File: src/rtl/sorted_stream_unloader_if.sv
// Stream bundle for sorted_stream_unloader: sorted-vector capture side and key-per-beat output side.
// The slave modport is the unloader; the master modport is its surrounding producer/consumer.
interface sorted_stream_unloader_if #(
    parameter int unsigned WIDTH = 3,
    parameter int unsigned n     = 8
);
    localparam int unsigned KEYS = 2 * n;
    localparam int unsigned IW   = $clog2(KEYS);
    localparam int unsigned CW   = $clog2(KEYS) + 1;

    logic                  in_valid;
    logic                  in_ready;
    logic [KEYS*WIDTH-1:0] c;
    logic [CW-1:0]         in_count;
    logic                  out_valid;
    logic                  out_ready;
    logic [WIDTH-1:0]      out_data;
    logic [IW-1:0]         out_idx;
    logic                  out_last;
    logic                  busy;

    modport slave (
        input  in_valid, c, in_count, out_ready,
        output in_ready, out_valid, out_data, out_idx, out_last, busy
    );

    modport master (
        output in_valid, c, in_count, out_ready,
        input  in_ready, out_valid, out_data, out_idx, out_last, busy
    );
endinterface

File: src/rtl/sorted_stream_unloader.sv
// Captures a sorted 2n-key vector and serialises it one key per beat on a valid/ready stream.
// Define SORTER_UNLOAD_DESC_EN to emit keys from the highest meaningful index down to 0.
module sorted_stream_unloader #(
    parameter int unsigned WIDTH = 3,
    parameter int unsigned n     = 8
) (
    input  logic                    clk,
    input  logic                    rst,
    sorted_stream_unloader_if.slave bus
);
    localparam int unsigned KEYS = 2 * n;
    localparam int unsigned IW   = $clog2(KEYS);
    localparam int unsigned CW   = $clog2(KEYS) + 1;

    typedef enum logic {
        IDLE,
        SEND
    } state_t;

    state_t                      state;
    logic [KEYS-1:0][WIDTH-1:0]  held;
    logic [KEYS-1:0][WIDTH-1:0]  c_keys;

    logic [CW-1:0] cnt_c;
    logic [IW-1:0] cnt_m1_c;
    logic [IW-1:0] first_idx_c;
    logic [IW-1:0] next_idx_c;
    logic          first_last_c;
    logic          next_last_c;

`ifndef SORTER_UNLOAD_DESC_EN
    logic [IW-1:0] last_idx;
`endif

    assign c_keys = bus.c;

    // Clamped key count, start position and next pointer step for the active emit order
    always_comb begin
        cnt_c        = (bus.in_count > CW'(KEYS)) ? CW'(KEYS) : bus.in_count;
        cnt_m1_c     = IW'(cnt_c - CW'(1));
        first_last_c = (cnt_c == CW'(1));
`ifdef SORTER_UNLOAD_DESC_EN
        first_idx_c  = cnt_m1_c;
        next_idx_c   = bus.out_idx - IW'(1);
        next_last_c  = (next_idx_c == '0);
`else
        first_idx_c  = '0;
        next_idx_c   = bus.out_idx + IW'(1);
        next_last_c  = (next_idx_c == last_idx);
`endif
    end

    // out_idx doubles as the read pointer; out_data is reloaded from the held vector on each step
    always_ff @(posedge clk or negedge rst) begin
        if (!rst) begin
            state         <= IDLE;
            held          <= '0;
            bus.in_ready  <= 1'b1;
            bus.out_valid <= 1'b0;
            bus.out_data  <= '0;
            bus.out_idx   <= '0;
            bus.out_last  <= 1'b0;
            bus.busy      <= 1'b0;
`ifndef SORTER_UNLOAD_DESC_EN
            last_idx      <= '0;
`endif
        end else begin
            case (state)
                IDLE: begin
                    if (bus.in_valid) begin
                        held <= c_keys;
                        if (cnt_c != '0) begin
                            state         <= SEND;
                            bus.in_ready  <= 1'b0;
                            bus.busy      <= 1'b1;
                            bus.out_valid <= 1'b1;
                            bus.out_idx   <= first_idx_c;
                            bus.out_data  <= c_keys[first_idx_c];
                            bus.out_last  <= first_last_c;
`ifndef SORTER_UNLOAD_DESC_EN
                            last_idx      <= cnt_m1_c;
`endif
                        end
                    end
                end
                SEND: begin
                    if (bus.out_ready) begin
                        if (bus.out_last) begin
                            state         <= IDLE;
                            bus.in_ready  <= 1'b1;
                            bus.busy      <= 1'b0;
                            bus.out_valid <= 1'b0;
                            bus.out_last  <= 1'b0;
                        end else begin
                            bus.out_idx  <= next_idx_c;
                            bus.out_data <= held[next_idx_c];
                            bus.out_last <= next_last_c;
                        end
                    end
                end
                default: begin
                    state <= IDLE;
                end
            endcase
        end
    end
endmodule
File: src/flat_wrapper.sv
// flat-port wrapper written by rule: the top's interface ports become plain ports
module sorted_stream_unloader_flat 
#(
    parameter int unsigned WIDTH = 3,
    parameter int unsigned n     = 8
)
  (clk, rst, bus_in_valid, bus_c, bus_in_count, bus_out_ready, bus_in_ready, bus_out_valid, bus_out_data, bus_out_idx, bus_out_last, bus_busy);
  sorted_stream_unloader_if #(.WIDTH(WIDTH), .n(n)) bus_i ();
  input  logic clk;
  input  logic rst;
  input wire logic [$bits(bus_i.in_valid)-1:0] bus_in_valid;
  input wire logic [$bits(bus_i.c)-1:0] bus_c;
  input wire logic [$bits(bus_i.in_count)-1:0] bus_in_count;
  input wire logic [$bits(bus_i.out_ready)-1:0] bus_out_ready;
  output wire logic [$bits(bus_i.in_ready)-1:0] bus_in_ready;
  output wire logic [$bits(bus_i.out_valid)-1:0] bus_out_valid;
  output wire logic [$bits(bus_i.out_data)-1:0] bus_out_data;
  output wire logic [$bits(bus_i.out_idx)-1:0] bus_out_idx;
  output wire logic [$bits(bus_i.out_last)-1:0] bus_out_last;
  output wire logic [$bits(bus_i.busy)-1:0] bus_busy;
  assign bus_i.in_valid = bus_in_valid;
  assign bus_i.c = bus_c;
  assign bus_i.in_count = bus_in_count;
  assign bus_i.out_ready = bus_out_ready;
  assign bus_in_ready = bus_i.in_ready;
  assign bus_out_valid = bus_i.out_valid;
  assign bus_out_data = bus_i.out_data;
  assign bus_out_idx = bus_i.out_idx;
  assign bus_out_last = bus_i.out_last;
  assign bus_busy = bus_i.busy;
  sorted_stream_unloader #(.WIDTH(WIDTH), .n(n)) u_core (.clk(clk), .rst(rst), .bus(bus_i));
endmodule
File: config.mk
export PLATFORM = ihp-sg13g2
export DESIGN_NAME = sorted_stream_unloader_flat
export DESIGN_NICKNAME = d
export VERILOG_FILES = /design/src/rtl/sorted_stream_unloader_if.sv /design/src/rtl/sorted_stream_unloader.sv /design/src/flat_wrapper.sv
export SDC_FILE = /design/constraint.sdc
export NUM_CORES = 1
export LEC_CHECK = 0
export ABC_AREA = 1
export BUFFER_PORTS_ARGS = -buffer_cell sg13g2_buf_2
export CAP_MARGIN = 20
export CORE_MARGIN = 18
export CORE_UTILIZATION = 55
export DETAILED_ROUTE_END_ITERATION = 8
export GPL_TIMING_DRIVEN = 0
export PLACE_DENSITY = 0.9
export SYNTH_ARGS = -nofsm -noshare
export SYNTH_HDL_FRONTEND = slang
export SYNTH_SLANG_ARGS = --single-unit
File: constraint.sdc
create_clock -name clk -period 1.4 [get_ports clk]
set_input_delay 0.07 -clock clk [delete_from_list [all_inputs] [get_ports clk]]
set_output_delay 0.07 -clock clk [all_outputs]
set_load 0.05 [all_outputs]
==> Word-level counts from Yosys, hierarchy flattened <==
Index checks and enable logic that the tools add are counted.
{ "totals": {"regBits": 63, "in_bits": 57, "out_inout_bits": 11, "word_cells": 74} }
{ "classes": {"addsub": 2, "magnitude_cmp": 2, "eq_ne": 7, "mux": 33, "bitwise_logic": 1, "reduce_logical": 6} }
{ "ops": {"columns": ["cell", "n"], "rows": [
  ["$mux W1", 16],
  ["$mux W4", 4],
  ["$mux W3", 5],
  ["$bmux W3 S4", 1],
  ["$pmux W1 S2", 4],
  ["$pmux W4 S2", 1],
  ["$reduce_and A4 Y1", 2],
  ["$ne A2 B2 Y1 const B", 3],
  ["$pmux W3 S2", 1],
  ["$reduce_and A3 Y1", 2],
  ["$eq A5 B1 Y1 const B", 1],
  ["$gt A5 B5 Y1 const B", 1],
  ["$lt A4 B5 Y1 const B", 1],
  ["$mux W5", 1],
  ["$reduce_bool A5 Y1", 1],
  ["$add A4 B1 Y4 const B", 1],
  ["$eq A4 B4 Y1", 1],
  ["$ne A2 B1 Y1 const B", 2],
  ["$sub A4 B1 Y4 const B", 1],
  ["$reduce_and A2 Y1", 1],
  ["$not A1 Y1", 1]
]} }

==> Logic depth before layout (Yosys ltp) <==
Gate-level depths: netlist (run 1).
{ "depth": {"depth_word": 6, "ltp_mapped": 11, "depth_no_buf": 10} }

==> Worst setup path before layout (run 1) <==
Ideal clock, no wire load.
{ "synth_path": {"path_kind": "register -> register", "start": "reg, netlist name u_core.bus.out_idx[1]", "end": "reg, netlist name u_core.bus.out_data[0]", "setup_time_ps": 118, "arrival_time_ps": 1154, "required_ps": 1282, "slack_ps": 128, "path_stages_with_launch": 10, "path_buffers": 1, "synth_period_minus_slack_ps": 1272, "cell_sequence": "dfrbpq_1 > buf_16 > nand3_1 > xnor2_1 > inv_2 > a21oi_2 > nand2b_2 > nand3_1 > nand2_1 > nand2_1"} }
{ "synth_via": {"elab_chain_len": 6} }
{ "synth_lines": {"columns": ["item", "line", "text"], "rows": [
  ["$add A4 B1 Y4", "sorted_stream_unloader.sv:48", "next_idx_c = bus.out_idx + IW'(1);"],
  ["$bmux W3 S4", "sorted_stream_unloader.sv:96", "bus.out_data <= held[next_idx_c];"],
  ["$mux W3 (implied by the code)", "sorted_stream_unloader.sv:96", null],
  ["$mux W3", "sorted_stream_unloader.sv:88", "if (bus.out_last) begin"],
  ["$mux W3", "sorted_stream_unloader.sv:87", "if (bus.out_ready) begin"],
  ["$pmux W3 S2", "sorted_stream_unloader.sv:68", "case (state)"]
]} }
Every way passes these cells. The select of a mux whose other input is x is not followed.
A chain may end at the register's enable or synchronous reset.

==> Final worst setup path (run 1) <==
{ "layout_path": {"start": "reg, netlist name u_core.bus.out_idx[1]", "end": "reg, netlist name u_core.bus.out_data[0]"} }
{ "layout_via": {"elab_chain_len": 6} }
{ "layout_lines": {"columns": ["item", "line"], "rows": [
  ["$add A4 B1 Y4", "sorted_stream_unloader.sv:48"],
  ["$bmux W3 S4", "sorted_stream_unloader.sv:96"],
  ["$mux W3 (implied by the code)", "sorted_stream_unloader.sv:96"],
  ["$mux W3", "sorted_stream_unloader.sv:88"],
  ["$mux W3", "sorted_stream_unloader.sv:87"],
  ["$pmux W3 S2", "sorted_stream_unloader.sv:68"]
]} }
Every way passes these cells. The select of a mux whose other input is x is not followed.

==> impl_metrics.yaml, run 1 <==
status:
  failed_checks: "max-fanout violations"
  status: "finished with violations"
grt:
  grt_pass1_vias: 2949
  grt_max_degree: 17
  grt_pass1_wl_mm: 20.1
  gr-total-overflow: 0
  gr-usage-all-layers_pct: 9.51
  antenna_found_initial: 0
worst_hold_path:
  hold_path_class: "input port to register"
synthesis:
  netlist_area_um2: 5750
  synthCells: 326
  synth_nets: 383
  syn_area_per_cell_um2: 17.6
  yosys.cell_types.count: 24
  ys_warn_count: 1
  seq_area_frac_synth_pct: 53.7
  ys_ff_latch: 63
sta:
  rsz0062_at_grt: "no"
  tightest_slew_ps: 254
  slew_violations: 0
  max_freq_mhz: 756
  whs_ps: 28.8
  slew_headroom_pct: 89.9
  hold_viol_final: 0
  fin_skew_ps: 5.36
  worst_slack_ps: 76.5
  period_needed_ps: 1320
  period_share_pct: 94.5
  setup_viol: 0
  drv_fanout: 1
job:
  timing.max_cap.violations: 0
layout:
  instances_no_fill: 488
  drive_above_1_share_pct: 24.0
  final_cell_area_um2: 7860
  final_cell_mix: "78 x nand2_1, 70 x buf_2, 61 x dfrbpq_1, 52 x dlygate4sd3_1, 44 x mux2_1"
  diodes: 0
  synthToLayoutAreaGrowth_pct: 36.8
  fin_nets: 546
  final_common_cell: "nand2_1"
power_and_ir_drop:
  power.density_nw_per_um2: 1010
  power_uw: 7910
  leakagePower_uw: 0.208
  ir_drop_mv: 10.5
routing:
  via_per_inst: 5.87
  post_drt_wl_per_cell_um: 26.2
  finalWirelength_mm: 12.8
  drc: 0
  postRouteAntennaNets: 0
  drt_iter0_markers: 223
  first_pass_iters: 5
  vias: 2866
placement:
  gp_congestion: 0.521
  portBuffers: 67
  dp_slack_ps: -264
  dpl.hpwl_mm: 9.08
  placed_cells: 415
  dpl_cell_area_um2: 6510
cts:
  clk_latency_ps: 330
  cts_max_path_buffers: 2
  clkTransAtPathRegs_ps: 30
  cts_buffers: 17
  htreeDepth: 4
  cts_tree: "done"
  clock-sinks: 63
  cts_root_buf: "buf_4"
setup_path:
  critical-path-top-delay-family: "simple AND/OR/NAND/NOR gates"
  crit_type: "register to register"
  cpPeakStageDelay_ps: 210
  path_max_fanout: 8
  slowest_stage: "dfrbpq_2"
  crit_top_cell: "nand2_1"
  end_kind: "register"
  worst-path-buf-inv: 4
  worstPathArrival_ps: 1540
  path_cells: "buf_16 -> buf_4 -> inv_8 -> buf_4 -> nor2_2 -> nand2_1 -> nand2_1 -> nor3_2 -> nand2b_2 -> nand3_1 -> nand2_1 -> nand2_1"
  critPathRequiredTime_ps: 1610
  startpoint_type: "register"
floorplan:
  core_area_um2: 10000
  fp.dieArea_um2: 19100
  die-height_um: 138
  io_pins: 68
  rows: 26
  initial_core_util_pct: 57.5
  chipWidth_um: 138
  nWellTaps: 0
cell families after synthesis:
family,synth area share (%)
muxes,13.9
DFF,53.7
AOI/OAI and AO/OA,5.15
buffers and inverters,5.90
xor gates and xnor gates,1.01
and+or+nand+nor,20.3
path summary, 6_finish.rpt:
kind | slack (ps) | depth (start not counted) | end | from
max | 80 | 12 | u_core.bus.out_data[0] | u_core.bus.out_idx[1]
min | 30 | 4 | u_core.last_idx[2] | bus_in_count[2]
max reg2reg | 80 | 12 | u_core.bus.out_data[0] | u_core.bus.out_idx[1]
min reg2reg | 300 | 2 | u_core.held[1] | u_core.held[1]
max in group asynchronous | 670 | 4 | u_core.held[19] | rst
min in group asynchronous | 150 | 2 | u_core.held[8] | rst
cells in the mapped netlist (all sizes together):
cell type,instances,area share (%)
nor2b,4,0.63
inv,24,2.9
a22oi,1,0.19
o21ai,17,2.7
nor2,20,2.5
nand2,82,11
mux2,44,14
a21oi,12,2.3
nor3,6,0.95
dfrbpq,63,54
buf,14,3.0
xnor2,4,1.0
nand3,31,4.9
nand2b,4,0.73
tightest hold or removal path, delay by kind of cell:
family	cells	cell delay, ps
buffers and inverters	2	110
AO/OA/AOI/OAI	2	150
routing by layer:
| layer | GRT usage [%] | vias to the layer above | wire (µm) |
|---|---|---|---|
| Metal2 | 25.6 | 1287 | 6820 |
| Metal3 | 13.4 | 115 | 5150 |
| Metal4 | 0.682 | 7 | 764 |
| Metal5 | 0 | - | 54 |
| Metal1 | - | 1457 | - |
flip-flops by register name, summed over array words and instances, names as in the netlist:
signal and count:
u_core.bus.in_ready 1, u_core.state 1, u_core.bus.out_last 1, u_core.bus.out_data 3
u_core.bus.out_idx 4, u_core.last_idx 4, u_core.bus.out_valid 1, u_core.held 48
cell type report:
class                      count  area, µm²
clock inverter                 1       5.44
fill                         387       2140
sequential                    63       3090
clock buffer                  17        392
multi-input combinational    225       2350
buffer                        13        165
inverter                      24        165
timing repair buffer         145       1690
power by group:
group	internal [µW]	switching, µW	total [µW]
clock network	862	486	1350
logic	1200	1360	2560
registers	3640	364	4000
total	5700	2210	7910
per-stage QoR:
step / utilization (%) / setup TNS [ps]
CTS: 77.9 / 0
global route: 78.6 / 0
floorplan: - / 0
detailed placement: 65.1 / -1060
global placement: 63.5 / 0
finish: 78.6 / 0
repair_timing:
action	CTS	global route
endpoints found under the setup margin	6	8
hold buffers	52	0
endpoints found under the hold margin	52	0
setup buffers	1	3
resized for setup	8	10
pin swaps	1	4
Power figures use the tool's default switching activity.
==> run 2: changes to the inputs <==
--- a/config.mk
+++ b/config.mk
@@ -8,7 +8,8 @@
 export ABC_AREA = 1
 export BUFFER_PORTS_ARGS = -buffer_cell sg13g2_buf_2
 export CAP_MARGIN = 20
-export CORE_MARGIN = 18
+export CORE_ASPECT_RATIO = 1.25
+export CORE_MARGIN = 25
 export CORE_UTILIZATION = 55
 export DETAILED_ROUTE_END_ITERATION = 8
 export GPL_TIMING_DRIVEN = 0
==> impl_metrics.yaml, run 2 (synthesis gave the netlist of run 1 again) <==
status:
  status: "finished with violations"
  failed_checks: "max-fanout violations"
sta:
  period_needed_ps: 1360
  fin_skew_ps: 8.80
  fin_tns_setup_ps: 0
  tightest_slew_ps: 282
  max_freq_mhz: 736
  hold_viol_final: 0
  drv_fanout: 1
  setup_viol: 0
  slew_headroom_pct: 88.8
  slew_violations: 0
  whs_ps: 17.7
  period_share_pct: 97.1
grt:
  metal4_usage_pct: 1.27
  gr-usage-all-layers_pct: 8.97
  gr-total-overflow: 0
  grt_pass1_vias: 3086
  grt_max_degree: 17
  metal2_usage_pct: 24.5
  grt_use_metal3_pct: 11.7
  grt_pass1_wl_mm: 22.2
  antenna_found_initial: 0
  grt-busiest-layer: "Metal2"
cts:
  cts_root_buf: "buf_4"
  cts_buffers: 17
  clkTransAtPathRegs_ps: 30
  clk_latency_ps: 340
  htreeDepth: 4
  clock-sinks: 63
  cts_max_path_buffers: 2
  cts_tree: "done"
power_and_ir_drop:
  ir_drop_mv: 11.8
  leakagePower_uw: 0.212
  power.density_nw_per_um2: 1030
routing:
  drt_iter0_markers: 249
  postRouteAntennaNets: 0
  finalWirelength_mm: 15.1
  drc: 0
  via_per_inst: 6.42
  first_pass_iters: 7
  vias: 3199
  post_drt_wl_per_cell_um: 30.3
placement:
  gp_congestion: 0.508
  portBuffers: 67
  dpl.hpwl_mm: 9.95
floorplan:
  io_pins: 68
  core_area_um2: 9940
  fp.dieArea_um2: 23200
  nWellTaps: 0
  chipWidth_um: 141
  die-height_um: 164
  initial_core_util_pct: 57.8
  rows: 29
layout:
  reg_top3: "u_core.held (48), u_core.bus.out_idx (4), u_core.last_idx (4)"
  drive_above_1_share_pct: 23.9
  final_cell_mix: "78 x nand2_1, 71 x buf_2, 61 x dfrbpq_1, 52 x dlygate4sd3_1, 44 x mux2_1"
  fin_nets: 556
  synthToLayoutAreaGrowth_pct: 38.1
  utilization_pct: 79.8
  regMostFlops: "u_core.held"
  final_common_cell: "nand2_1"
  largest_reg_flops: 48
  diodes: 0
setup_path:
  worstPathArrival_ps: 1580
  startpoint_type: "register"
  path_max_fanout: 8
  end_kind: "register"
  crit_type: "register to register"
  critPathRequiredTime_ps: 1620
job:
  timing.max_cap.violations: 0
worst_hold_path:
  hold_path_class: "input port to register"
## run 2: path summary, 6_finish.rpt
| path | startpoint | end | slack (ps) | cells past startpoint |
|---|---|---|---|---|
| setup / recovery | u_core.bus.out_idx[1] | u_core.bus.out_data[1] | 40 | 12 |
| setup reg to reg | u_core.bus.out_idx[1] | u_core.bus.out_data[1] | 40 | 12 |
| max in group asynchronous | rst | u_core.bus.out_idx[0] | 710 | 4 |
| hold / removal | bus_in_count[2] | u_core.last_idx[2] | 20 | 4 |
| hold reg to reg | u_core.bus.out_data[1] | u_core.bus.out_data[1] | 290 | 2 |
| min in group asynchronous | rst | u_core.held[9] | 80 | 2 |
## run 2: area by class of cell
class / instances / area, µm²
inverters: 24 / 167
multi-input cells: 225 / 2340
plain buffers: 14 / 174
clock inverters: 1 / 5.44
fillers: 322 / 2010
flip-flops and latches: 63 / 3090
repair buffers: 154 / 1770
clock buffers: 17 / 392
## run 2: worst max-delay path, cell delays in order, from the launching register on
cell and delay [ps]:
dfrbpq_2 210, buf_16 80, buf_8 80, buf_1 140, buf_4 150, nand3_1 110
nand2_1 60, nor2_1 50, nand2_1 50, nand3_1 120, nand3_1 90, nand2_1 60
nand2_1 30
## run 2: routing by layer
metal	share of wire [%]	routed length (µm)
Metal4	11	1690
Metal5	0.62	94
Metal2	52	7850
Metal3	36	5430
## run 2: where the power goes
group	switching, µW	internal (µW)
Sequential	386	3640
Clock	488	862
Combinational	1520	1240
## run 2: metrics by stage
step / setup slack (ps) / power, µW / instance area (µm²) / cells
global route: -31.4 / 8490 / 7940 / 498
detailed placement: -263 / 6360 / 6510 / 415
global placement: 137 / 6160 / 6350 / 393
finish: 40.6 / 8140 / 7940 / 498
CTS: 9.34 / 7850 / 7790 / 487
floorplan: 128 / 5610 / 5750 / 326
## run 2: repair_timing
| action | CTS | global route |
|---|---|---|
| pin swaps | 1 | 5 |
| hold endpoints to repair | 52 | 0 |
| gates cloned | 0 | 0 |
| setup buffers | 2 | 11 |
| resized for setup | 7 | 13 |
| hold buffers | 52 | 0 |
| endpoints found under the setup margin | 6 | 8 |
==> run 3: changes to the inputs <==
--- a/config.mk
+++ b/config.mk
@@ -13,7 +13,7 @@
 export CORE_UTILIZATION = 55
 export DETAILED_ROUTE_END_ITERATION = 8
 export GPL_TIMING_DRIVEN = 0
-export PLACE_DENSITY = 0.9
+export PLACE_DENSITY_LB_ADDON = 0.08
 export SYNTH_ARGS = -nofsm -noshare
 export SYNTH_HDL_FRONTEND = slang
 export SYNTH_SLANG_ARGS = --single-unit
==> constraint.sdc (replaced) <==
create_clock -name clk -period 1.5 [get_ports clk]
set_input_delay 0.075 -clock clk [delete_from_list [all_inputs] [get_ports clk]]
set_output_delay 0.075 -clock clk [all_outputs]
set_load 0.05 [all_outputs]
==> impl_metrics.yaml, run 3 (synthesis gave the netlist of run 1 again) <==
layout:
  ff_latch_area_um2: 3090
  fin_nets: 543
  synthToLayoutAreaGrowth_pct: 35.4
  final_cell_area_um2: 7780
  regMostFlops: "u_core.held"
  largest_reg_flops: 48
  instances_no_fill: 485
  diodes: 0
  drive_above_1_share_pct: 22.7
  final_cell_mix: "78 x nand2_1, 71 x buf_2, 61 x dfrbpq_1, 52 x dlygate4sd3_1, 44 x mux2_1"
  reg_top3: "u_core.held (48), u_core.bus.out_idx (4), u_core.last_idx (4)"
  multi_input_area_um2: 2320
  utilization_pct: 78.2
  fillers: 401
  final_common_cell: "nand2_1"
setup_path:
  rr_startpoint: "u_core.bus.out_idx[1]"
  crit_type: "register to register"
  end_kind: "register"
  startpoint_type: "register"
  path_max_fanout: 8
  critPathRequiredTime_ps: 1710
  reg2reg_depth: 13
  crit_path_start: "u_core.bus.out_idx[1]"
  worstPathArrival_ps: 1600
routing:
  finalWirelength_mm: 12.6
  drc: 0
  via_per_inst: 5.60
  post_drt_wl_per_cell_um: 25.9
  vias: 2717
  drt_iter0_markers: 145
  first_pass_iters: 4
  postRouteAntennaNets: 0
cts:
  clkTransAtPathRegs_ps: 30
  cts_root_buf: "buf_4"
  clk_latency_ps: 330
  clock-sinks: 63
  htreeDepth: 4
  cts_tree: "done"
  cts_buffers: 17
  cts_max_path_buffers: 2
sta:
  max_freq_mhz: 718
  period_share_pct: 92.8
  fin_skew_ps: 4.87
  period_needed_ps: 1390
  rsz0062_at_grt: "no"
  slew_violations: 0
  fin_tns_setup_ps: 0
  tightest_slew_ps: 286
  hold_viol_final: 0
  drv_fanout: 1
  slew_headroom_pct: 88.6
  setup_viol: 0
  worst_slack_ps: 108
power_and_ir_drop:
  leakagePower_uw: 0.205
  power.switching_uw: 1980
  p_sw_share_pct: 27.3
  seq_power_share_pct: 51.5
  combPwrFrac_pct: 31.5
  internal-power_uw: 5280
  ir_drop_mv: 10.6
  power.density_nw_per_um2: 933
  clkPwrFrac_pct: 17.1
placement:
  dpl_cell_area_um2: 6510
  gp_congestion: 0.518
  portBuffers: 67
  dp_slack_ps: -139
  dpl.hpwl_mm: 9.50
  placed_cells: 415
floorplan:
  initial_core_util_pct: 57.8
  rows: 29
  die-height_um: 164
  chipWidth_um: 141
  io_pins: 68
  core_area_um2: 9940
  nWellTaps: 0
  fp.dieArea_um2: 23200
job:
  timing.max_cap.violations: 0
worst_hold_path:
  hold_path_class: "input port to register"
  hold_start: "bus_in_count[3]"
  hold_depth: 5
grt:
  grt_pass1_vias: 2905
  gr-total-overflow: 0
  grt_pass1_wl_mm: 19.5
  antenna_found_initial: 0
  grt_max_degree: 17
  gr-usage-all-layers_pct: 7.90
status:
  failed_checks: "max-fanout violations"
  status: "finished with violations"
==> run 3: cell types whose count changed in the layout (fill, tap and decap cells not counted), sizes merged <==
cell / change
buf: -13
==> run 3: final timing paths <==
| path | end | slack (ps) |
|---|---|---|
| setup / recovery | u_core.bus.out_data[1] | 110 |
| hold / removal | u_core.last_idx[3] | 20 |
| setup reg to reg | u_core.bus.out_data[1] | 110 |
| hold reg to reg | u_core.bus.out_data[0] | 300 |
| max in group asynchronous | u_core.held[31] | 830 |
| min in group asynchronous | u_core.state | 90 |
==> run 3: final cells by class <==
class,count,area share (%)
Buffer,14,2.24
Clock buffer,17,5.04
Clock inverter,1,0.0700
Inverter,24,2.12
Multi-Input combinational cell,225,29.9
Sequential cell,63,39.7
Timing Repair Buffer,141,20.9
==> run 3: per-stage QoR <==
step / hold WS [ps] / total power [µW]
final: 16.2 / 7260
after global routing: 20.2 / 7650
after CTS: 1.59 / 7280
after detailed placement: 269 / 5930
after global placement: 253 / 5790
after floorplan: 172 / 5240
==> run 3: repair_timing <==
action | 4_1_cts | 5_1_grt
endpoints found under the hold margin | 52 | 0
resized for setup | 3 | 4
pin swaps | 0 | 1
setup buffers | 0 | 0
endpoints found under the setup margin | 4 | 5
hold buffers | 52 | 0
gates cloned | 0 | 0
==> run 3: routing by layer <==
layer / vias up / GRT usage [%] / part of all wire [%] / wire (µm)
Metal1: 1451 / - / - / -
Metal2: 1201 / 20.7 / 56 / 7070
Metal3: 63 / 11.4 / 39 / 4940
Metal4: 2 / 0.708 / 4.3 / 542
Metal5: - / 0 / 0.095 / 12
==> run 3: power by group through the flow <==
stage | sequential, µW | combinational, µW | clock (µW)
finish | 3730 | 2280 | 1240
global placement | 3740 | 2050 | 0
floorplan | 3780 | 1460 | 0
global route | 3810 | 2490 | 1350
detailed placement | 3760 | 2170 | 0
CTS | 3740 | 2270 | 1260
==> run 3: worst max-delay path, cell delays in order, from the launching register on <==
cell	delay [ps]
dfrbpq_2	210
buf_16	80
buf_4	110
nor2_1	70
buf_2	100
buf_2	130
nand2_1	50
nand2_1	60
nor2_1	100
nand2_1	80
nand3_1	50
nand3_1	130
nand2_1	60
nand2_1	50
